<file path="config.mk">
export PLATFORM = ihp-sg13g2
export DESIGN_NAME = piso_shift_tx_flat
export DESIGN_NICKNAME = d
export VERILOG_FILES = /design/src/rtl/piso_shift_tx_if.sv /design/src/rtl/piso_shift_tx.sv /design/src/flat_wrapper.sv
export SDC_FILE = /design/constraint.sdc
export NUM_CORES = 1
export LEC_CHECK = 0
export ABC_CLOCK_PERIOD_IN_PS = 800
export BUFFER_PORTS_ARGS = -buffer_cell sg13g2_buf_1
export CAP_MARGIN = 20
export CORE_AREA = 22 22 85 88
export DETAILED_ROUTE_END_ITERATION = 10
export DIE_AREA = 0 0 107 110
export PLACE_DENSITY_LB_ADDON = 0.15
export SLEW_MARGIN = 0
export SYNTH_ARGS = -nofsm -noshare
export SYNTH_HDL_FRONTEND = slang
export SYNTH_SLANG_ARGS = --single-unit
export TNS_END_PERCENT = 1
</file>
<file path="constraint.sdc">
create_clock -name clk -period 0.8 [get_ports clk]
set_input_delay 0.04 -clock clk [delete_from_list [all_inputs] [get_ports clk]]
set_output_delay 0.04 -clock clk [all_outputs]
set_load 0.02 [all_outputs]
</file>
<file path="src/rtl/piso_shift_tx_if.sv">
// Load handshake, shift enable and serial output bundle
// for the PISO shift transmitter.
interface piso_shift_tx_if #(
    parameter int WIDTH = 4
);
    logic [WIDTH-1:0] D;
    logic             load_valid;
    logic             load_ready;
    logic             en;
    logic             Q;
    logic             q_valid;
    logic             done;

    modport master (
        output D, load_valid, en,
        input  load_ready, Q, q_valid, done
    );

    modport slave (
        input  D, load_valid, en,
        output load_ready, Q, q_valid, done
    );
endinterface

</file>
<file path="src/rtl/piso_shift_tx.sv">
// Parallel-in serial-out transmitter: LSB first, one bit
// per enabled clock, back-to-back frames without a gap.
module piso_shift_tx #(
    parameter int WIDTH = 4
) (
    input  logic                 clk,
    input  logic                 rst_n,
    piso_shift_tx_if.slave       bus
);
    localparam int CW = (WIDTH > 2) ? $clog2(WIDTH) : 1;
    localparam logic [CW-1:0] LAST = CW'(WIDTH - 1);

    typedef enum logic {IDLE, SHIFT} state_t;

    state_t           state_q, state_d;
    logic [WIDTH-1:0] sreg_q, sreg_d;
    logic [CW-1:0]    cnt_q, cnt_d;
    logic             done_q, done_d;

    logic last;
    logic ready;
    logic accept;

    assign last   = (state_q == SHIFT) & bus.en & (cnt_q == LAST);
    assign ready  = (state_q == IDLE) | last;
    assign accept = bus.load_valid & ready;

    always_ff @(posedge clk or negedge rst_n) begin
        if (!rst_n) begin
            state_q <= IDLE;
            sreg_q  <= '0;
            cnt_q   <= '0;
            done_q  <= 1'b0;
        end else begin
            state_q <= state_d;
            sreg_q  <= sreg_d;
            cnt_q   <= cnt_d;
            done_q  <= done_d;
        end
    end

    always_comb begin
        state_d = state_q;
        unique case (state_q)
            IDLE:  if (accept) state_d = SHIFT;
            SHIFT: if (last && !bus.load_valid) state_d = IDLE;
            default: state_d = IDLE;
        endcase
    end

    // A load in the last-bit cycle reloads in place of the drain.
    always_comb begin
        sreg_d = sreg_q;
        cnt_d  = cnt_q;
        done_d = last;
        if (accept) begin
            sreg_d = bus.D;
            cnt_d  = '0;
        end else if (last) begin
            sreg_d = '0;
            cnt_d  = '0;
        end else if ((state_q == SHIFT) && bus.en) begin
            sreg_d = {1'b0, sreg_q[WIDTH-1:1]};
            cnt_d  = cnt_q + 1'b1;
        end
    end

    always_comb begin
        bus.load_ready = ready;
        bus.Q          = sreg_q[0];
        bus.q_valid    = (state_q == SHIFT);
        bus.done       = done_q;
    end
endmodule

</file>
<file path="src/flat_wrapper.sv">
// flat-port wrapper written by rule: the top's interface ports become plain ports
module piso_shift_tx_flat 
#(
    parameter int WIDTH = 4
)
  (clk, rst_n, bus_D, bus_load_valid, bus_en, bus_load_ready, bus_Q, bus_q_valid, bus_done);
  piso_shift_tx_if #(.WIDTH(WIDTH)) bus_i ();
  input  logic clk;
  input  logic rst_n;
  input wire logic [$bits(bus_i.D)-1:0] bus_D;
  input wire logic [$bits(bus_i.load_valid)-1:0] bus_load_valid;
  input wire logic [$bits(bus_i.en)-1:0] bus_en;
  output wire logic [$bits(bus_i.load_ready)-1:0] bus_load_ready;
  output wire logic [$bits(bus_i.Q)-1:0] bus_Q;
  output wire logic [$bits(bus_i.q_valid)-1:0] bus_q_valid;
  output wire logic [$bits(bus_i.done)-1:0] bus_done;
  assign bus_i.D = bus_D;
  assign bus_i.load_valid = bus_load_valid;
  assign bus_i.en = bus_en;
  assign bus_load_ready = bus_i.load_ready;
  assign bus_Q = bus_i.Q;
  assign bus_q_valid = bus_i.q_valid;
  assign bus_done = bus_i.done;
  piso_shift_tx #(.WIDTH(WIDTH)) u_core (.clk(clk), .rst_n(rst_n), .bus(bus_i));
endmodule
</file>
# After elaboration in Yosys (flattened, before gate mapping)
# Index checks and enable logic that the tools add are counted.
# totals
register_bits,8
inputBits,8
output_inout_bits,4
elab_cells,24
# classes
add_sub_neg,1
eq_ne,1
muxes,9
bitwise_logic,5
reduce_logical,4
# op_table
op,n
4-bit two-way mux,3
2-bit two-way mux,3
1-bit AND,3
3-bit nonzero test,1
2-bit by 1-bit adder with 2-bit output (second input constant),1
2-bit equality test (second input constant),1
1-bit logical AND,2
1-bit two-way mux,2
1-bit one-hot mux with 2 select lines,1
1-bit zero test,1
1-bit NOT,1
1-bit bitwise OR,1

# Logic depth before layout (Yosys ltp)
# Gate-level depths: netlist of run 1.
# depth
word_depth,6
ltp_mapped,3
ltp_nobuf,3

# Worst setup path before layout of run 1
# Ideal clock, no wire load.
# synth_timing
path_kind,register -> register
from,"register u_core.state_q, in the netlist u_core.bus.q_valid"
to,register u_core.sreg_q[0]
setup_time_ns,0.119
arrival_ns,0.627
required_ns,0.681
slack_ns,0.054
stages_incl_launch_ff,4
n_path_buf,0
period_less_slack_ns,0.746
path_cell_list,dfrbpq_1 mux2_2 or2_1 nand3_1
# synth_between
elab_chain_len,5
word_cells_on_any_way,9
cone_classes,mux (2); bitwise (5); reduce/logical (2)
# synth_lines
item,line_no,rtl
"start, declared",piso_shift_tx.sv:15,"state_t state_q, state_d;"
"start signal, assigned",piso_shift_tx.sv:35,state_q <= state_d;
1-bit AND (2 in a row),piso_shift_tx.sv:24,assign last = (state_q == SHIFT) & bus.en & (cnt_q == LAST);
1-bit bitwise OR,piso_shift_tx.sv:25,assign ready = (state_q == IDLE) | last;
1-bit AND,piso_shift_tx.sv:26,assign accept = bus.load_valid & ready;
3-bit nonzero test (no line) / 4-bit two-way mux (equally long branches),-,
"end signal, assigned",piso_shift_tx.sv:36,sreg_q <= sreg_d;
"end, declared",piso_shift_tx.sv:16,"logic [WIDTH-1:0] sreg_q, sreg_d;"
# Several ways; a longest one is shown, not always the timed one.
# A chain may end at the register's enable or synchronous reset.

# Worst setup path after layout of run 1
# layout_timing
from,register u_core.cnt_q[0]
to,output port bus_load_ready
# layout_between
elab_chain_len,3
# layout_lines
item,line_no,rtl
"start, declared",piso_shift_tx.sv:17,"logic [CW-1:0] cnt_q, cnt_d;"
"start signal, assigned",piso_shift_tx.sv:37,cnt_q <= cnt_d;
2-bit equality test,piso_shift_tx.sv:24,
1-bit AND,piso_shift_tx.sv:24,
1-bit bitwise OR,piso_shift_tx.sv:25,
"end, declared",flat_wrapper.sv:13,output wire logic [$bits(bus_i.load_ready)-1:0] bus_load_ready;
# Every way passes these cells.

==> out/qor.yml, run 1 <==
die:
  die_h_um: 110
  die_w_um: 107
  start_util_pct: 17.7
  core_area_mm2: 0.00404
  dieArea_mm2: 0.0118
  ios: 12
  well_tap_count: 0
  rows: 17
sta:
  setup_tns_ns: 0
  rsz0062_at_grt: "no"
  slew_headroom_pct: 90.4
  drv_fanout: 0
  finalCriticalPeriod_ns: 0.728
  timing.fmax_mhz: 1370
  skew_ns: 0.00178
  tightest_slew_ns: 0.241
  hold_viol: 0
  setup_viol: 0
  slew_violations: 0
  whs_ns: 0.118
  fin_crit_sh_pct: 91.0
yosys:
  synth_top_area_share_pct: 54.7
  yosys-top-cells-count: "dfrbpq_1 (8), nand3_1 (6), o21ai_1 (6)"
  yosysWarnings: 1
  yosysUniqueCellTypes: 13
  postSynthNetCount: 53
  syn_area_um2: 717
  syn_inst: 45
  yosysSeqAreaShare_pct: 54.7
  synth_area_leader_cell: "dfrbpq_1"
  avgSynthCellArea_um2: 15.9
  synth_flop_cell: "dfrbpq_1"
  ys_ff_latch: 8
  yosysMostFrequentCell: "dfrbpq_1"
  synth.top_cells.by_area: "dfrbpq_1 (55%), nand3_1 (7.6%), o21ai_1 (7.6%)"
cts:
  insertion_delay_ns: 0.15
  cts-root-buf: "buf_2"
  htreeDepth: 1
  cts_num_sinks: 8
  clk_path_buf_depth: 2
  postCtsHoldBufs: 0
  clk_pin_slew_ns: 0.05
  cts_tree: "done"
  cts_inserted_buffers: 3
detailed_routing:
  final_antenna_net_count: 0
  dr_wl_metal4_um: 20
  drt-pass1-iter-count: 4
  routedLengthmetal2_um: 628
  num_vias: 339
  wl_um: 1380
  wl_per_cell_um: 22.7
  viasPerCell: 5.56
  route.metal3.wl_um: 733
  drc: 0
  drtIter0Drc: 11
grt:
  grt_start_max_net_pins: 9
  grt_first_pass_wirelength_um: 2170
  grt_remaining_overflow: 0
  antenna_found_initial: 0
  first_global_vias: 340
  track_usage_pct: 1.82
pwr:
  power_density_mw_per_mm2: 1560
  ir_drop_mv: 5.45
  leakage_nw: 199
placed_design:
  gp_congestion: 0.508
  io_buffer_count: 11
  dp_hpwl_um: 1080
worst_setup_path:
  worstRegToRegCells: 4
  required_ns: 0.76
  worstReg2RegEnd: "u_core.sreg_q[0]"
  arrival_ns: 0.69
  crit_type: "flop to output pin"
  worst_setup_path_end_kind: "output pin"
  critPathMaxFanout: 4
  r2r_start: "u_core.cnt_q[0]"
  start_kind: "flop"
  regToRegSetupSlack_ns: 0.09
final_layout:
  layout-drive-gt1-share_pct: 16.4
  fill_cells: 305
  final_nets: 71
  antenna_cells: 0
  syn_to_final_growth_pct: 18.2
run:
  cap_violations: 0
min_path:
  hold_depth: 4
  hold_path.class: "primary input to flop"
  whs_endpoint: "u_core.sreg_q[3]"
  min_from: "bus_D[3]"
outcome:
  outcome: "finished, final reports clean"
[registers in the layout (all words and copies together), names as in the netlist]
name,count
u_core.bus.q_valid,1
u_core.bus.done,1
u_core.sreg_q,4
u_core.cnt_q,2
[area by class of cell]
cell class                 count  area, µm²  area share (%)
sequential                     8        397            46.9
inverter                       5       27.2            3.21
timing repair buffer          13       96.2            11.3
multi-input combinational     32        299            35.3
clock buffer                   3       27.2            3.21
[worst max path at each step]
| stage | start | to | slack (ns) | cells after the start |
|---|---|---|---|---|
| finish | u_core.cnt_q[0] | bus_load_ready | 0.07 | 3 |
| global route | u_core.cnt_q[0] | u_core.sreg_q[0] | 0.006 | 4 |
| CTS | u_core.cnt_q[1] | bus_load_ready | 0.03 | 3 |
| detailed placement | u_core.bus.q_valid | u_core.sreg_q[2] | 0.07 | 3 |
| global placement | u_core.bus.q_valid | u_core.sreg_q[0] | 0.08 | 3 |
| floorplan | u_core.bus.q_valid | u_core.sreg_q[0] | 0.05 | 3 |
[through the flow]
step | instances | worst slack, ns | power, mW | area [µm²] | util [%]
finish | 61 | 0.0716 | 1.32 | 847 | 21.0
global route | 61 | 0.00575 | 1.41 | 847 | 21.0
CTS | 60 | 0.0326 | 1.32 | 835 | 20.7
detailed placement | 56 | 0.0727 | 1.15 | 797 | 19.7
global placement | 56 | 0.0776 | 1.16 | 797 | 19.7
floorplan | 45 | 0.0535 | 1.04 | 717 | -
[repair_timing]
item / in CTS / in global routing
setup endpoints to repair: 1 / 4
resized for setup: 2 / 3
pin swaps: 0 / 2
setup buffers: 1 / 1
[cell usage in the layout (no fill, tap or decap)]
cell type and instances:
nor2b_1 1, mux2_2 1, and2_1 4, nand2b_1 2, and2_2 1, dfrbpq_2 3
nand2_1 2, dfrbpq_1 5, o21ai_1 6, buf_1 12, buf_2 4, nand3_1 6
and3_2 1, inv_1 5, nor2_1 2, a21oi_1 3, or2_1 3
[routing by layer]
| layer | vias up | share of wire (%) | global-route usage [%] |
|---|---|---|---|
| Metal5 | - | 0 | 0 |
| Metal4 | 0 | 1.4 | 0 |
| Metal3 | 4 | 53 | 3.54 |
| Metal2 | 148 | 45 | 3.76 |
| Metal1 | 187 | - | - |
[worst max-delay path, stage by stage, from the launching register on]
cell and delay [ns]:
dfrbpq_2 0.21, and3_2 0.15, nand2b_1 0.08, buf_2 0.10
[where the power goes]
group	internal, mW	switching, mW	total, mW
combinational	0.146	0.188	0.334
clock	0.0742	0.0853	0.160
sequential	0.765	0.0661	0.831
total	0.985	0.339	1.32
[cell families after synthesis]
group / count (synthesis) / share of synthesized area, %
AND/OR/NAND/NOR: 22 / 27.3
multiplexers: 1 / 2.78
flip-flops: 8 / 54.7
AO/OA/AOI/OAI: 9 / 11.4
buffers and inverters: 5 / 3.80
Power figures use the tool's default switching activity.
==> run 2: changes to the inputs <==
--- a/config.mk
+++ b/config.mk
@@ -12,6 +12,7 @@
 export DETAILED_ROUTE_END_ITERATION = 10
 export DIE_AREA = 0 0 107 110
 export PLACE_DENSITY_LB_ADDON = 0.15
+export SETUP_SLACK_MARGIN = 0.3
 export SLEW_MARGIN = 0
 export SYNTH_ARGS = -nofsm -noshare
 export SYNTH_HDL_FRONTEND = slang
==> out/qor.yml, run 2 (synthesized netlist as in run 1, its figures left out) <==
worst_setup_path:
  start_kind: "flop"
  worstRegToRegCells: 4
  critPathMaxFanout: 2
  arrival_ns: 0.68
  required_ns: 0.76
  r2r_start: "u_core.cnt_q[1]"
  worstReg2RegEnd: "u_core.sreg_q[0]"
  regToRegSetupSlack_ns: 0.08
  crit_type: "flop to output pin"
  cp-startpoint: "u_core.cnt_q[1]"
  endpoint: "bus_load_ready"
  worst_setup_path_end_kind: "output pin"
pwr:
  power_density_mw_per_mm2: 1580
  ir_drop_mv: 5.31
  leakage_nw: 196
sta:
  slew_headroom_pct: 90.8
  fin_crit_sh_pct: 90.0
  tightest_slew_ns: 0.230
  finalCriticalPeriod_ns: 0.720
  setup_viol: 0
  setup_tns_ns: 0
  skew_ns: 0.000871
  whs_ns: 0.115
  timing.fmax_mhz: 1390
  rsz0062_at_grt: "yes"
  slew_violations: 0
  drv_fanout: 0
  hold_viol: 0
cts:
  cts_inserted_buffers: 3
  insertion_delay_ns: 0.15
  htreeDepth: 1
  cts-root-buf: "buf_2"
  cts_tree: "done"
  clk_pin_slew_ns: 0.05
  cts_num_sinks: 8
  clk_path_buf_depth: 2
final_layout:
  largest_reg_flops: 4
  seqCellArea_um2: 397
  top_register: "u_core.sreg_q"
  most-common-layout-cells: "buf_1 (14), nand3_1 (6), o21ai_1 (6)"
  final_nets: 72
  antenna_cells: 0
  multi_input_area_um2: 301
  layout-drive-gt1-share_pct: 15.9
  fill_cells: 315
  top_regs: "u_core.sreg_q x4, u_core.cnt_q x2"
  syn_to_final_growth_pct: 20.5
  mostFrequentLayoutCell: "buf_1"
detailed_routing:
  drc: 0
  drtIter0Drc: 23
  routedLengthmetal2_um: 729
  wl_um: 1440
  drt-pass1-iter-count: 2
  viasPerCell: 5.48
  route.metal3.wl_um: 696
  dr_wl_metal4_um: 15
  num_vias: 345
  wl_per_cell_um: 22.9
  final_antenna_net_count: 0
grt:
  first_global_vias: 373
  track_usage_pct: 1.95
  grt_first_pass_wirelength_um: 2270
  grt_start_max_net_pins: 9
  grt_remaining_overflow: 0
  antenna_found_initial: 0
die:
  rows: 17
  start_util_pct: 17.7
  dieArea_mm2: 0.0118
  die_h_um: 110
  core_area_mm2: 0.00404
  ios: 12
  die_w_um: 107
  well_tap_count: 0
run:
  cap_violations: 0
placed_design:
  gp_congestion: 0.494
  io_buffer_count: 11
  dp_hpwl_um: 1090
outcome:
  outcome: "finished, final reports clean"
min_path:
  hold_path.class: "primary input to flop"
-- run 2: cell count changes in the layout (fill, tap and decap cells not counted) --
cell	previous run	this run
nand2_1	2	1
and2_1	4	5
nand2_2	0	1
buf_1	12	14
and2_2	1	0
-- run 2: layer usage --
metal   up-vias  track usage, %  share of wire [%]
Metal1      190               -                  -
Metal2      153            4.25                 51
Metal3        2            3.60                 48
Metal4        0               0                1.0
Metal5        -               0                  0
-- run 2: metrics by stage --
| step | setup slack, ns | instances | area (µm²) | utilization, % | total power [mW] |
|---|---|---|---|---|---|
| after global placement | 0.121 | 56 | 800 | 19.8 | 1.17 |
| final | 0.0798 | 63 | 864 | 21.4 | 1.37 |
| after global routing | 0.0408 | 63 | 864 | 21.4 | 1.45 |
| after detailed placement | 0.117 | 56 | 800 | 19.8 | 1.15 |
| after floorplan | 0.115 | 45 | 720 | - | 1.05 |
| after CTS | 0.0654 | 63 | 860 | 21.3 | 1.37 |
-- run 2: worst min path at each step --
| stage | slack (ns) | end | from | cells after the start |
|---|---|---|---|---|
| after floorplan | 0.14 | u_core.bus.done | rst_n | 0 |
| after global placement | 0.30 | u_core.bus.q_valid | bus_load_valid | 2 |
| after detailed placement | 0.28 | u_core.sreg_q[3] | bus_D[3] | 4 |
| after CTS | 0.11 | u_core.sreg_q[3] | bus_D[3] | 4 |
| after global routing | 0.12 | u_core.sreg_q[3] | bus_D[3] | 4 |
| final | 0.12 | u_core.sreg_q[3] | bus_D[3] | 4 |
-- run 2: worst max-delay path, cell delays in order, from the launching register on --
cell and delay [ns]:
dfrbpq_2 0.20, and3_2 0.14, nand2b_1 0.08, buf_2 0.10
-- run 2: area by class of cell --
cell class / count / share of cell area, %
flip-flops and latches: 8 / 46.0
multi-input cells: 32 / 34.9
repair buffers: 14 / 12.0
clock buffers: 4 / 3.99
inverters: 5 / 3.15
-- run 2: timing repair --
| item | 4_1_cts | 5_1_grt |
|---|---|---|
| endpoints found under the setup margin | 12 | 12 |
| pin swaps | 1 | 0 |
| hold buffers | 0 | 0 |
| gates resized for setup | 2 | 1 |
| setup buffers | 3 | 0 |
-- run 2: report_power, final --
| group | switching [mW] | internal (mW) |
|---|---|---|
| combinational | 0.217 | 0.154 |
| sequential | 0.0533 | 0.764 |
| clock | 0.0903 | 0.0882 |
==> run 3: changes to the inputs <==
--- a/config.mk
+++ b/config.mk
@@ -7,7 +7,8 @@
 export LEC_CHECK = 0
 export ABC_CLOCK_PERIOD_IN_PS = 800
 export BUFFER_PORTS_ARGS = -buffer_cell sg13g2_buf_1
-export CAP_MARGIN = 20
+export CELL_PAD_IN_SITES_DETAIL_PLACEMENT = 0
+export CELL_PAD_IN_SITES_GLOBAL_PLACEMENT = 2
 export CORE_AREA = 22 22 85 88
 export DETAILED_ROUTE_END_ITERATION = 10
 export DIE_AREA = 0 0 107 110
==> out/qor.yml, run 3 (synthesized netlist as in run 1, its figures left out) <==
outcome:
  outcome: "finished, final reports clean"
sta:
  tightest_slew_ns: 0.245
  finalCriticalPeriod_ns: 0.722
  setup_tns_ns: 0
  skew_ns: 0.00772
  slew_violations: 0
  setup_viol: 0
  timing.fmax_mhz: 1390
  slew_headroom_pct: 90.2
  fin_crit_sh_pct: 90.2
  drv_fanout: 0
  rsz0062_at_grt: "yes"
  hold_viol: 0
final_layout:
  syn_to_final_growth_pct: 22.8
  fin_cells: 65
  final_nets: 74
  top_register: "u_core.sreg_q"
  layout-drive-gt1-share_pct: 16.9
  most-common-layout-cells: "buf_1 (15), nand3_1 (6), o21ai_1 (6)"
  largest_reg_flops: 4
  antenna_cells: 0
  top_regs: "u_core.sreg_q x4, u_core.cnt_q x2"
  mostFrequentLayoutCell: "buf_1"
  design_area_um2: 880
die:
  die_w_um: 107
  core_area_mm2: 0.00404
  dieArea_mm2: 0.0118
  start_util_pct: 17.7
  rows: 17
  ios: 12
  well_tap_count: 0
  die_h_um: 110
grt:
  grt_remaining_overflow: 0
  grt_start_max_net_pins: 9
  first_global_vias: 387
  track_usage_pct: 2.00
  antenna_found_initial: 0
  grt_first_pass_wirelength_um: 2330
pwr:
  ir_drop_mv: 3.26
  leakage_nw: 197
  power_density_mw_per_mm2: 1590
cts:
  htreeDepth: 1
  cts_num_sinks: 8
  cts_tree: "done"
  clk_pin_slew_ns: 0.06
  cts_inserted_buffers: 3
  insertion_delay_ns: 0.16
  cts-root-buf: "buf_2"
  clk_path_buf_depth: 2
placed_design:
  dp.cells: 56
  io_buffer_count: 11
  gp_congestion: 0.491
  placed_area_um2: 800
detailed_routing:
  routedLengthmetal2_um: 653
  final_antenna_net_count: 0
  viasPerCell: 5.29
  drc: 0
  drt-pass1-iter-count: 3
  num_vias: 344
  wl_um: 1530
  drtIter0Drc: 3
  dr_wl_metal4_um: 0
  route.metal3.wl_um: 876
  wl_per_cell_um: 23.5
min_path:
  hold_path.class: "primary input to flop"
worst_setup_path:
  critPathMaxFanout: 7
  worst-path-buf-inv: 0
  arrival_ns: 0.76
  slowest_delay_ns: 0.23
  worstPathCellList: "mux2_2, or2_1, nand3_1"
  required_ns: 0.84
  start_kind: "flop"
  crit_type: "flop to flop"
  crit_slowest_cell: "dfrbpq_2"
  cpLargestDelayFamily: "flip-flops"
  worst_setup_path_end_kind: "flop"
run:
  cap_violations: 0
-- run 3: worst paths after layout --
kind	from	to	slack (ns)	depth (start not counted)
setup / recovery	u_core.bus.q_valid	u_core.sreg_q[0]	0.08	3
hold / removal	bus_D[3]	u_core.sreg_q[3]	0.11	4
setup reg to reg	u_core.bus.q_valid	u_core.sreg_q[0]	0.08	3
hold reg to reg	u_core.sreg_q[3]	u_core.sreg_q[3]	0.31	2
max in group asynchronous	rst_n	u_core.cnt_q[1]	0.52	1
min in group asynchronous	rst_n	u_core.cnt_q[0]	0.25	1
-- run 3: metal layers --
metal / up-vias / track usage (%) / part of all wire, %
Metal1: 194 / - / -
Metal5: - / 0 / 0
Metal4: 0 / 0 / 0
Metal2: 150 / 3.72 / 43
Metal3: 0 / 4.20 / 57
-- run 3: tightest hold or removal path, cell delays in order --
cell and delay (ns):
buf_1 0.05, and2_1 0.07, o21ai_1 0.04, o21ai_1 0.04
-- run 3: layout make-up --
class	instances	area [µm²]
Fill cell	309	3160
Sequential cell	8	397
Multi-Input combinational cell	32	301
Timing Repair Buffer	16	120
Clock buffer	4	34.5
Inverter	5	27.2
-- run 3: metrics by stage --
stage          power (mW)  hold slack (ns)  utilization [%]  worst slack (ns)
2_1_floorplan        1.05            0.137                -             0.115
3_3_place_gp         1.18            0.297             19.8             0.117
3_5_place_dp         1.17            0.281             19.8             0.108
4_1_cts              1.40            0.105             21.6            0.0700
5_1_grt              1.48            0.117             21.8            0.0376
6_report             1.40            0.112             21.8            0.0783
-- run 3: what timing repair did --
action	CTS	global route
resized for setup	2	2
setup buffers	5	0
hold buffers	0	0
setup endpoints to repair	11	12
gates cloned	0	0
pin swaps	1	2
-- run 3: power by group --
part	switching, mW	internal (mW)
clock	0.0942	0.0883
sequential	0.0542	0.763
combinational	0.224	0.171
total	0.373	1.02
